`config.mk`:
```
export PLATFORM = ihp-sg13g2
export DESIGN_NAME = rr_dispatch
export DESIGN_NICKNAME = d
export VERILOG_FILES = /design/src/rtl/rr_dispatch.sv
export SDC_FILE = /design/constraint.sdc
export NUM_CORES = 1
export LEC_CHECK = 0
export ABC_AREA = 1
export BUFFER_PORTS_ARGS = -buffer_cell sg13g2_buf_2
export CORE_MARGIN = 20
export CORE_UTILIZATION = 46
export CTS_CLUSTER_SIZE = 4
export DETAILED_ROUTE_END_ITERATION = 7
export GPL_TIMING_DRIVEN = 0
export PLACE_DENSITY = 0.69
export RECOVER_POWER = 25
export REMOVE_ABC_BUFFERS = 1
export SYNTH_ARGS = -nofsm -noshare
export SYNTH_HDL_FRONTEND = slang
export SYNTH_SLANG_ARGS = --single-unit
```
`constraint.sdc`:
```
create_clock -name clk -period 1.7 [get_ports clk]
set_input_delay 0.34 -clock clk [delete_from_list [all_inputs] [get_ports clk]]
set_output_delay 0.34 -clock clk [all_outputs]
set_load 0.01 [all_outputs]
```
`src/rtl/rr_dispatch.sv`:
```
// -----------------------------------------------------------------------------
// rr_dispatch
//
// Round-robin fan-out stage. A single valid/stall input stream is spread over
// NUM_OUT valid/stall output streams. Each output owns a private 2-entry queue,
// so a stalled downstream unit only blocks its own queue. An accepted item is
// visible on valid_ds no earlier than the cycle after it was accepted.
//
// Optional feature macro: RR_DISPATCH_STATS_EN
//   defined   : dispatch_cnt[i] counts accepts routed to output i, saturating
//               at all-ones, cleared only by reset.
//   undefined : dispatch_cnt is tied to zero and no counter flops exist.
//
// Ports
//   clk          in   single clock, all state updates on posedge
//   rst          in   synchronous active-low reset
//   valid_us     in   upstream payload valid
//   data_us      in   upstream payload [WIDTH-1:0]
//   stall_us     out  1 = payload not taken this cycle, upstream must hold it
//   valid_ds     out  per-output queue head valid [NUM_OUT-1:0]
//   data_ds      out  per-output queue head [NUM_OUT-1:0][WIDTH-1:0], 0 when empty
//   stall_ds     in   per-output downstream stall [NUM_OUT-1:0]
//   dispatch_cnt out  per-output accept count [NUM_OUT-1:0][CNT_W-1:0]
// -----------------------------------------------------------------------------
module rr_dispatch #(
    parameter int NUM_OUT = 4,
    parameter int WIDTH   = 10,
    parameter int CNT_W   = 16
) (
    input  logic                          clk,
    input  logic                          rst,
    input  logic                          valid_us,
    input  logic [WIDTH-1:0]              data_us,
    output logic                          stall_us,
    output logic [NUM_OUT-1:0]            valid_ds,
    output logic [NUM_OUT-1:0][WIDTH-1:0] data_ds,
    input  logic [NUM_OUT-1:0]            stall_ds,
    output logic [NUM_OUT-1:0][CNT_W-1:0] dispatch_cnt
);

    localparam int               PTR_W     = (NUM_OUT > 1) ? $clog2(NUM_OUT) : 1;
    localparam logic [PTR_W:0]   NUM_OUT_W = (PTR_W + 1)'(NUM_OUT);
    localparam logic [PTR_W-1:0] LAST_IDX  = PTR_W'(NUM_OUT - 1);

    // Per-output queue state
    logic [NUM_OUT-1:0][1:0][WIDTH-1:0] mem_q, mem_d;
    logic [NUM_OUT-1:0][1:0]            cnt_q, cnt_d;
    logic [NUM_OUT-1:0]                 rd_q, rd_d;
    logic [NUM_OUT-1:0]                 wr_q, wr_d;

    // Round-robin start point for the next search
    logic [PTR_W-1:0] rr_ptr_q, rr_ptr_d;

    logic [NUM_OUT-1:0] free;
    logic [NUM_OUT-1:0] pop;
    logic [NUM_OUT-1:0] push;
    logic               any_free;
    logic               accept;
    logic [PTR_W-1:0]   sel;
    logic [PTR_W:0]     idx;

    // Queue heads and per-output status, all from registered state only.
    // NOTE: every signal written in an always_comb gets a value before any
    // conditional logic, so no path can leave it unassigned and infer a latch.
    always_comb begin
        valid_ds = '0;
        data_ds  = '0;
        free     = '0;
        pop      = '0;
        for (int i = 0; i < NUM_OUT; i++) begin
            valid_ds[i] = (cnt_q[i] != 2'd0);
            data_ds[i]  = (cnt_q[i] != 2'd0) ? mem_q[i][rd_q[i]] : '0;
            // A same-cycle pop does not make room for a same-cycle push.
            free[i]     = (cnt_q[i] < 2'd2);
            pop[i]      = (cnt_q[i] != 2'd0) && !stall_ds[i];
        end
    end

    // First free output scanning upward from rr_ptr, wrapping at NUM_OUT.
    always_comb begin
        any_free = 1'b0;
        sel      = '0;
        idx      = '0;
        for (int k = 0; k < NUM_OUT; k++) begin
            idx = {1'b0, rr_ptr_q} + (PTR_W + 1)'(k);
            if (idx >= NUM_OUT_W) begin
                idx = idx - NUM_OUT_W;
            end
            if (!any_free && free[idx[PTR_W-1:0]]) begin
                any_free = 1'b1;
                sel      = idx[PTR_W-1:0];
            end
        end
    end

    // While in reset the input is always stalled, so nothing is accepted in
    // the reset cycle.
    assign stall_us = valid_us & (~any_free | ~rst);
    assign accept   = valid_us & ~stall_us;

    // Next-state for queues and the round-robin pointer.
    always_comb begin
        mem_d    = mem_q;
        cnt_d    = cnt_q;
        rd_d     = rd_q;
        wr_d     = wr_q;
        rr_ptr_d = rr_ptr_q;
        push     = '0;
        for (int i = 0; i < NUM_OUT; i++) begin
            push[i] = accept && (sel == PTR_W'(i));
            if (push[i]) begin
                mem_d[i][wr_q[i]] = data_us;
                wr_d[i]           = ~wr_q[i];
            end
            if (pop[i]) begin
                rd_d[i] = ~rd_q[i];
            end
            case ({push[i], pop[i]})
                2'b10:   cnt_d[i] = cnt_q[i] + 2'd1;
                2'b01:   cnt_d[i] = cnt_q[i] - 2'd1;
                default: cnt_d[i] = cnt_q[i];
            endcase
        end
        if (accept) begin
            rr_ptr_d = (sel == LAST_IDX) ? '0 : sel + PTR_W'(1);
        end
    end

    // NOTE: state registers use non-blocking assignments so every flop samples
    // the pre-edge value of every other flop, independent of statement order.
    always_ff @(posedge clk) begin
        if (!rst) begin
            // NOTE: queue storage is cleared along with the control state so
            // the post-reset contents are fully defined, not just the counts.
            mem_q    <= '0;
            cnt_q    <= '0;
            rd_q     <= '0;
            wr_q     <= '0;
            rr_ptr_q <= '0;
        end else begin
            mem_q    <= mem_d;
            cnt_q    <= cnt_d;
            rd_q     <= rd_d;
            wr_q     <= wr_d;
            rr_ptr_q <= rr_ptr_d;
        end
    end

`ifdef RR_DISPATCH_STATS_EN
    logic [NUM_OUT-1:0][CNT_W-1:0] dispatch_cnt_q, dispatch_cnt_d;

    // Saturating per-output accept counters.
    always_comb begin
        dispatch_cnt_d = dispatch_cnt_q;
        for (int i = 0; i < NUM_OUT; i++) begin
            if (push[i] && (dispatch_cnt_q[i] != '1)) begin
                dispatch_cnt_d[i] = dispatch_cnt_q[i] + CNT_W'(1);
            end
        end
    end

    always_ff @(posedge clk) begin
        if (!rst) begin
            dispatch_cnt_q <= '0;
        end else begin
            dispatch_cnt_q <= dispatch_cnt_d;
        end
    end

    assign dispatch_cnt = dispatch_cnt_q;
`else
    assign dispatch_cnt = '0;
`endif

endmodule

```
Word level (Yosys, flattened, before mapping)
Index checks and enable logic that the tools add are counted.
{ "word_totals": {"output_inout_bits": 109, "inputBits": 17, "word_cells": 166, "reg_bits": 98} }
{ "classes": {"magnitude_cmp": 24, "add_sub_neg": 16, "mux": 49, "n_reduce_logical": 31, "eq_ne": 11, "bitwise": 14} }
{ "ops": {"columns": ["op", "n"], "rows": [
  ["$mux W10", 16],
  ["$bwmux W20", 4],
  ["$demux W10 S1", 4],
  ["$mux W2", 9],
  ["$lt A1 B2 Y1 const B", 8],
  ["$pmux W2 S2", 4],
  ["$reduce_bool A2 Y1", 8],
  ["$sub A2 B1 Y2 const B", 8],
  ["$logic_and A1 B1 Y1", 15],
  ["$eq A2 B2 Y1 const B", 6],
  ["$lt A2 B3 Y1 const B", 4],
  ["$not A1 Y1", 11],
  ["$add A2 B1 Y2 const B", 5],
  ["$eq A2 B1 Y1 const B", 5],
  ["$ge A3 B3 Y1 const B", 3],
  ["$bmux W1 S2", 4],
  ["$lt A2 B2 Y1 const B", 4],
  ["$mux W1", 8],
  ["$logic_not A1 Y1", 7],
  ["$add A2 B2 Y3 const B", 2],
  ["$ge A1 B1 Y1 const B", 4],
  ["$add A2 B1 Y3 const B", 1],
  ["$ge A2 B3 Y1 const B", 1],
  ["$and A1 B1 Y1", 2],
  ["2 further kinds", 2]
]} }

Logic depth before layout (Yosys ltp)
Gate-level depths: netlist of run 1.
{ "logic_depth": {"ltp_word": 22, "depth_mapped": 16} }

Worst setup path before layout of run 1
Ideal clock, no wire load.
{ "synth_timing": {"path_type": "input -> register", "startpoint": "input port rst", "endpoint": "register mem_q[78] in the netlist's numbering", "stages": 10, "required_time_ns": 1.572, "setup_time_ns": 0.128, "arrival_ns": 1.293, "path_buffers": 2, "setup_slack_ns": 0.279, "path_cell_list": "buf_4 -> nand2_1 -> nor2_1 -> inv_1 -> nor3_2 -> nand2_2 -> nor2b_2 -> buf_8 -> nor2_2 -> nor3_2"} }
{ "synth_between": {"elab_chain_cells": 6} }
{ "synth_rtl": {"columns": ["element", "line_no", "source"], "rows": [
  ["from (decl)", "31", "input logic rst,"],
  ["$not A1 Y1", "98", "assign stall_us = valid_us & (~any_free | ~rst);"],
  ["$or A1 B1 Y1", "98", null],
  ["$and A1 B1 Y1", "98", null],
  ["$not A1 Y1", "99", "assign accept = valid_us & ~stall_us;"],
  ["$and A1 B1 Y1", "99", null],
  ["$logic_and A1 B1 Y1", "110", "push[i] = accept && (sel == PTR_W'(i));"],
  ["to (signal assigned)", "141", "mem_q <= mem_d;"],
  ["to (decl)", "46", "logic [NUM_OUT-1:0][1:0][WIDTH-1:0] mem_q, mem_d;"]
]} }
Parallel ways exist; a longest one is shown, timed or not.
A chain may end at the register's enable or synchronous reset.

==> impl_metrics.tcl, run 1 <==
set metrics [dict create \
    power_frac_comb_pct 10.6 \
    start_util_pct 46.99 \
    post-route-min-period_ns 1.622 \
    drive_gt1_share_pct 24.40 \
    rsz0062_at_grt "true" \
    dr.pass1.iters 4 \
    leakagePower_uw 0.6328 \
    vdd_ir_drop_max_mv 7.677 \
    ant_nets 0 \
    cts_root_buf "buf_8" \
    dp.final_hpwl_um 16530 \
    fin_setup_tns_ns 0 \
    cts_tree "done" \
    io_pins 126 \
    yosys_warnings 1 \
    drt_wl_total_um 22310 \
    drv_fanout 1 \
    p_per_area_mw_per_mm2 459.9 \
    die_y_um 190.4 \
    p_clk_share_pct 35.1 \
    slew_viol_final 0 \
    worstHoldStart "stall_ds[2]" \
    core_mm2 0.02215 \
    synth.yosys.seq_area_share_pct 46.13 \
    outcome "finished with violations" \
    nFillCells 1190 \
    worstMarginPinSlew_ns 0.2643 \
    swShare_pct 19.14 \
    reg2reg_from "rr_ptr_q[0]" \
    grt_max_degree 17 \
    grt_pass1_wl_um 32880 \
    drt-initial-drc-count 224 \
    worstSkewPairLatency_ns 0.30 \
    syn-cell-area_mm2 0.01041 \
    internal_power_uw 4933 \
    final_nets 968 \
    max-cap-violations 0 \
    final_common_cell "nor2_1" \
    worstPathArrival_ns 1.28 \
    n_antenna_cell 0 \
    min_path_type "input pin to flop" \
    h-tree-depth 4 \
    p_sw_uw 1168 \
    place.gp.congestion 0.6279 \
    crit_required_ns 1.36 \
    holdWs_ns 0.3034 \
    fmax_mhz 616.6 \
    cts_buffers 17 \
    stdcell_area_mm2 0.01327 \
    worst-path-max-fanout 8 \
    violations "max-fanout violations" \
    p_total_uw 6101 \
    clock_sinks 98 \
    cp-start-kind "flop" \
    detail_route.vias_per_cell 4.971 \
    relSlewSlack_pct 89.46 \
    multi_input_area_mm2 0.004340 \
    dpl_cell_area_mm2 0.01157 \
    critPathLaunch "cnt_q[7]" \
    regArea_mm2 0.004805 \
    synth_area_per_cell_um2 14.30 \
    rows 39 \
    area_delta_synth_final_pct 27.48 \
    dieArea_mm2 0.03626 \
    final_cell_mix "nor2_1 (123), tiehi (98), dfrbpq_1 (96), inv_1 (67), buf_1 (66)" \
    clk_path_buf_depth 2 \
    first_global_vias 4881 \
    skew_ns 0.009803 \
    tap_cells 0 \
    antenna_found_initial 0 \
    fin_crit_sh_pct 95.40 \
    track_usage_pct 7.953 \
    hold_violations 0 \
    portBuffers 61 \
    synthCells 728 \
    cp-end-kind "output pin" \
    ys_types 28 \
    vias 4787 \
    routedWlPerCell_um 23.16 \
    grt_overflow 0 \
    path_clk_slew_ns 0.03 \
    finalSetupViolCount 0 \
    yosys_register_bits 98 \
    ctsHoldBuffers 0 \
    p_seq_share_pct 54.2 \
    die_x_um 190.4 \
    drc_errors 0 \
    worstSetupPathType "flop to output pin" \
]
## path summary, 6_finish.rpt
path / end / slack, ns / cells after the start
worst max-delay path: data_ds[39] / 0.08 / 6
worst min-delay path: rd_q[2] / 0.30 / 3
worst max register to register: mem_q[58] / 0.08 / 15
worst min register to register: mem_q[79] / 0.31 / 2
## worst max-delay path, cell delays in order, from the launching register on
cell,delay [ns]
dfrbpq_1,0.24
nor2_1,0.09
inv_1,0.10
buf_1,0.22
o21ai_1,0.08
a21oi_1,0.12
buf_2,0.13
## synthesized netlist by cell type, drive strengths merged
master	n	share of area [%]
nor2	179	14
buf	111	9.5
dfrbpq	98	46
nor3	97	11
inv	61	3.6
o21ai	50	4.4
nand2	45	3.5
a21oi	41	3.6
nor2b	28	2.6
nand3	8	0.70
nand2b	3	0.31
xnor2	3	0.42
nand4	1	0.10
tiehi	1	0.070
tielo	1	0.070
xor2	1	0.14
## cell type report
cell class | count | area share (%)
inverter | 61 | 3.146
clock buffer | 17 | 5.648
multi-input combinational | 456 | 32.71
tie | 162 | 8.862
sequential | 98 | 36.21
timing repair buffer | 155 | 12.84
clock inverter | 14 | 0.5744
## what timing repair did
item	4_1_cts	5_1_grt
resized for setup	35	66
pin swaps	5	19
endpoints found under the setup margin	89	69
setup buffers	11	24
## state kept, by name (all words and copies together), names as in the netlist
signal    count
wr_q          4
rd_q          4
mem_q        80
rr_ptr_q      2
cnt_q         8
## layer usage
metal / GRT usage, % / routed length (um) / up-vias
Metal1: - / - / 2626
Metal4: 0 / 490 / 4
Metal5: 0 / 17 / -
Metal3: 13.09 / 9895 / 70
Metal2: 19.43 / 11900 / 2087
## through the flow
step           util [%]  worst slack (ns)  instances
6_report          59.90           0.07814        963
5_1_grt           59.90          -0.07277        963
4_1_cts           56.94          0.004489        939
3_5_place_dp      52.26           -0.7521        899
3_3_place_gp      50.26           -0.7676        838
2_1_floorplan         -          -0.04157        777
## kinds of logic (layout without fill, tap and decap cells)
logic type,Yosys count,after routing,share of synthesized area [%]
flops,98,98,46.13
simple gates,361,361,32.10
other cells,2,162,0.1395
compound gates,91,91,7.932
xor+xnor,4,4,0.5579
buf+inv,172,247,13.15
## power by group through the flow
stage	sequential (uW)	clock, uW	combinational [uW]
6_report	3310	2140	650
5_1_grt	3310	2260	722
4_1_cts	3310	2180	582
3_5_place_dp	3340	0	555
3_3_place_gp	3360	0	481
2_1_floorplan	3350	0	337
(Power assumes the default switching activity.)
==> inputs of run 2 (changes only) <==
==> constraint.sdc (replaced) <==
create_clock -name clk -period 1.7 [get_ports clk]
set_input_delay 0.255 -clock clk [delete_from_list [all_inputs] [get_ports clk]]
set_output_delay 0.255 -clock clk [all_outputs]
set_load 0.01 [all_outputs]
==> run 2 against run 1 <==
The flow still finishes with violations (max-fanout violations). Setup slack got worse by 0.024 ns. Clock skew down 0.00060 ns. Cell count fell by 0.10%. Non-clock buffer count shrank 1. Register-to-register slack got worse by 0.02 ns. Sequential power is essentially flat. Combinational power is 3% lower. Critical endpoint is now mem_q[28]. Largest power group unchanged.
==> impl_metrics.tcl, run 2 (synthesis results as in run 1) <==
set metrics [dict create \
    portBuffers 61 \
    vias 4804 \
    worstPathArrival_ns 1.82 \
    antenna_found_initial 0 \
    slew_viol_final 0 \
    cp-start-kind "flop" \
    largest-register "mem_q" \
    cts_tree "done" \
    grt_max_degree 17 \
    nFillCells 1201 \
    place.gp.congestion 0.6279 \
    final_cell_mix "nor2_1 (126), tiehi (98), dfrbpq_1 (96), buf_1 (72), inv_1 (67)" \
    track_usage_pct 7.966 \
    path_clk_slew_ns 0.03 \
    holdWs_ns 0.2233 \
    drt-initial-drc-count 228 \
    p_total_uw 6087 \
    max-cap-violations 0 \
    drv_fanout 1 \
    final_util_pct 59.24 \
    core_mm2 0.02215 \
    worstSkewPairLatency_ns 0.30 \
    fin_setup_tns_ns 0 \
    min_path_type "input pin to flop" \
    worst-path-max-fanout 8 \
    dieArea_mm2 0.03626 \
    vdd_ir_drop_max_mv 11.60 \
    fin_crit_sh_pct 96.81 \
    die_x_um 190.4 \
    final_common_cell "nor2_1" \
    outcome "finished with violations" \
    die_y_um 190.4 \
    first_global_vias 4886 \
    reg2reg_from "rr_ptr_q[0]" \
    routedWlPerCell_um 23.05 \
    critPathLaunch "rr_ptr_q[0]" \
    cts_buffers 17 \
    start_util_pct 46.99 \
    area_delta_synth_final_pct 26.06 \
    dpl_cell_area_mm2 0.01157 \
    leakagePower_uw 0.6353 \
    cp-end-kind "flop" \
    final_nets 967 \
    largest_reg_flops 80 \
    rsz0062_at_grt "true" \
    top_regs "mem_q (80), cnt_q (8)" \
    ctsHoldBuffers 0 \
    cts_root_buf "buf_8" \
    hold_violations 0 \
    grt_pass1_wl_um 32930 \
    rows 39 \
    clk_path_buf_depth 2 \
    worstSetupPathType "flop to flop" \
    drc_errors 0 \
    crit_required_ns 1.87 \
    h-tree-depth 4 \
    fmax_mhz 607.6 \
    drive_gt1_share_pct 23.60 \
    dp.final_hpwl_um 16530 \
    grt_overflow 0 \
    dr.pass1.iters 4 \
    clock_sinks 98 \
    io_pins 126 \
    violations "max-fanout violations" \
    p_per_area_mw_per_mm2 463.9 \
    n_antenna_cell 0 \
    skew_ns 0.009199 \
    drt_wl_total_um 22180 \
    worstMarginPinSlew_ns 0.2565 \
    ant_nets 0 \
    worstHoldStart "stall_ds[2]" \
    detail_route.vias_per_cell 4.994 \
    post-route-min-period_ns 1.646 \
    tap_cells 0 \
    stdcell_area_mm2 0.01312 \
    finalSetupViolCount 0 \
    relSlewSlack_pct 89.77 \
]
## run 2: per-layer routing
metal | part of all wire, % | routed length [um] | global-route usage [%]
Metal4 | 1.9 | 420 | 0
Metal2 | 53 | 11750 | 19.49
Metal5 | 0 | 0 | 0
Metal3 | 45 | 10000 | 13.09
## run 2: metrics by stage
stage / instances / setup WS (ns)
finish: 962 / 0.05425
global route: 962 / -0.06710
CTS: 940 / 0.004770
detailed placement: 899 / -0.6671
global placement: 838 / -0.6826
floorplan: 777 / -0.04157
## run 2: timing repair
item                       4_1_cts  5_1_grt
pin swaps                        5       16
gates resized for setup         36       53
setup endpoints to repair       89       68
setup buffers                   12       23
## run 2: worst max-delay path, stage by stage (launching register included)
cell,delay [ns]
dfrbpq_2,0.20
buf_8,0.09
inv_16,0.03
nand2_2,0.04
nand2_2,0.06
nand2_2,0.04
nand3_1,0.15
nor2_2,0.09
nor2b_2,0.04
nor3_2,0.14
buf_2,0.12
nand2_2,0.09
nor2_2,0.11
buf_8,0.11
inv_8,0.03
buf_16,0.07
nor2_2,0.05
nor3_2,0.04
## run 2: final timing paths
kind / endpoint / slack, ns / cells past startpoint
max: mem_q[28] / 0.05 / 17
min: rd_q[2] / 0.22 / 3
max reg2reg: mem_q[28] / 0.05 / 17
min reg2reg: mem_q[34] / 0.31 / 2
## run 2: where the power goes
part / switching [uW] / internal (uW)
clock network: 712 / 1430
registers: 41.3 / 3270
logic: 413 / 220
## run 2: cell type report
cell class | instances | area, um2 | area share (%)
clock buffer | 17 | 749.3 | 5.712
clock inverter | 14 | 76.20 | 0.5808
inverter | 61 | 399.2 | 3.042
multi-input combinational | 456 | 4344 | 33.11
sequential | 98 | 4805 | 36.62
tie | 162 | 1176 | 8.961
timing repair buffer | 154 | 1571 | 11.98
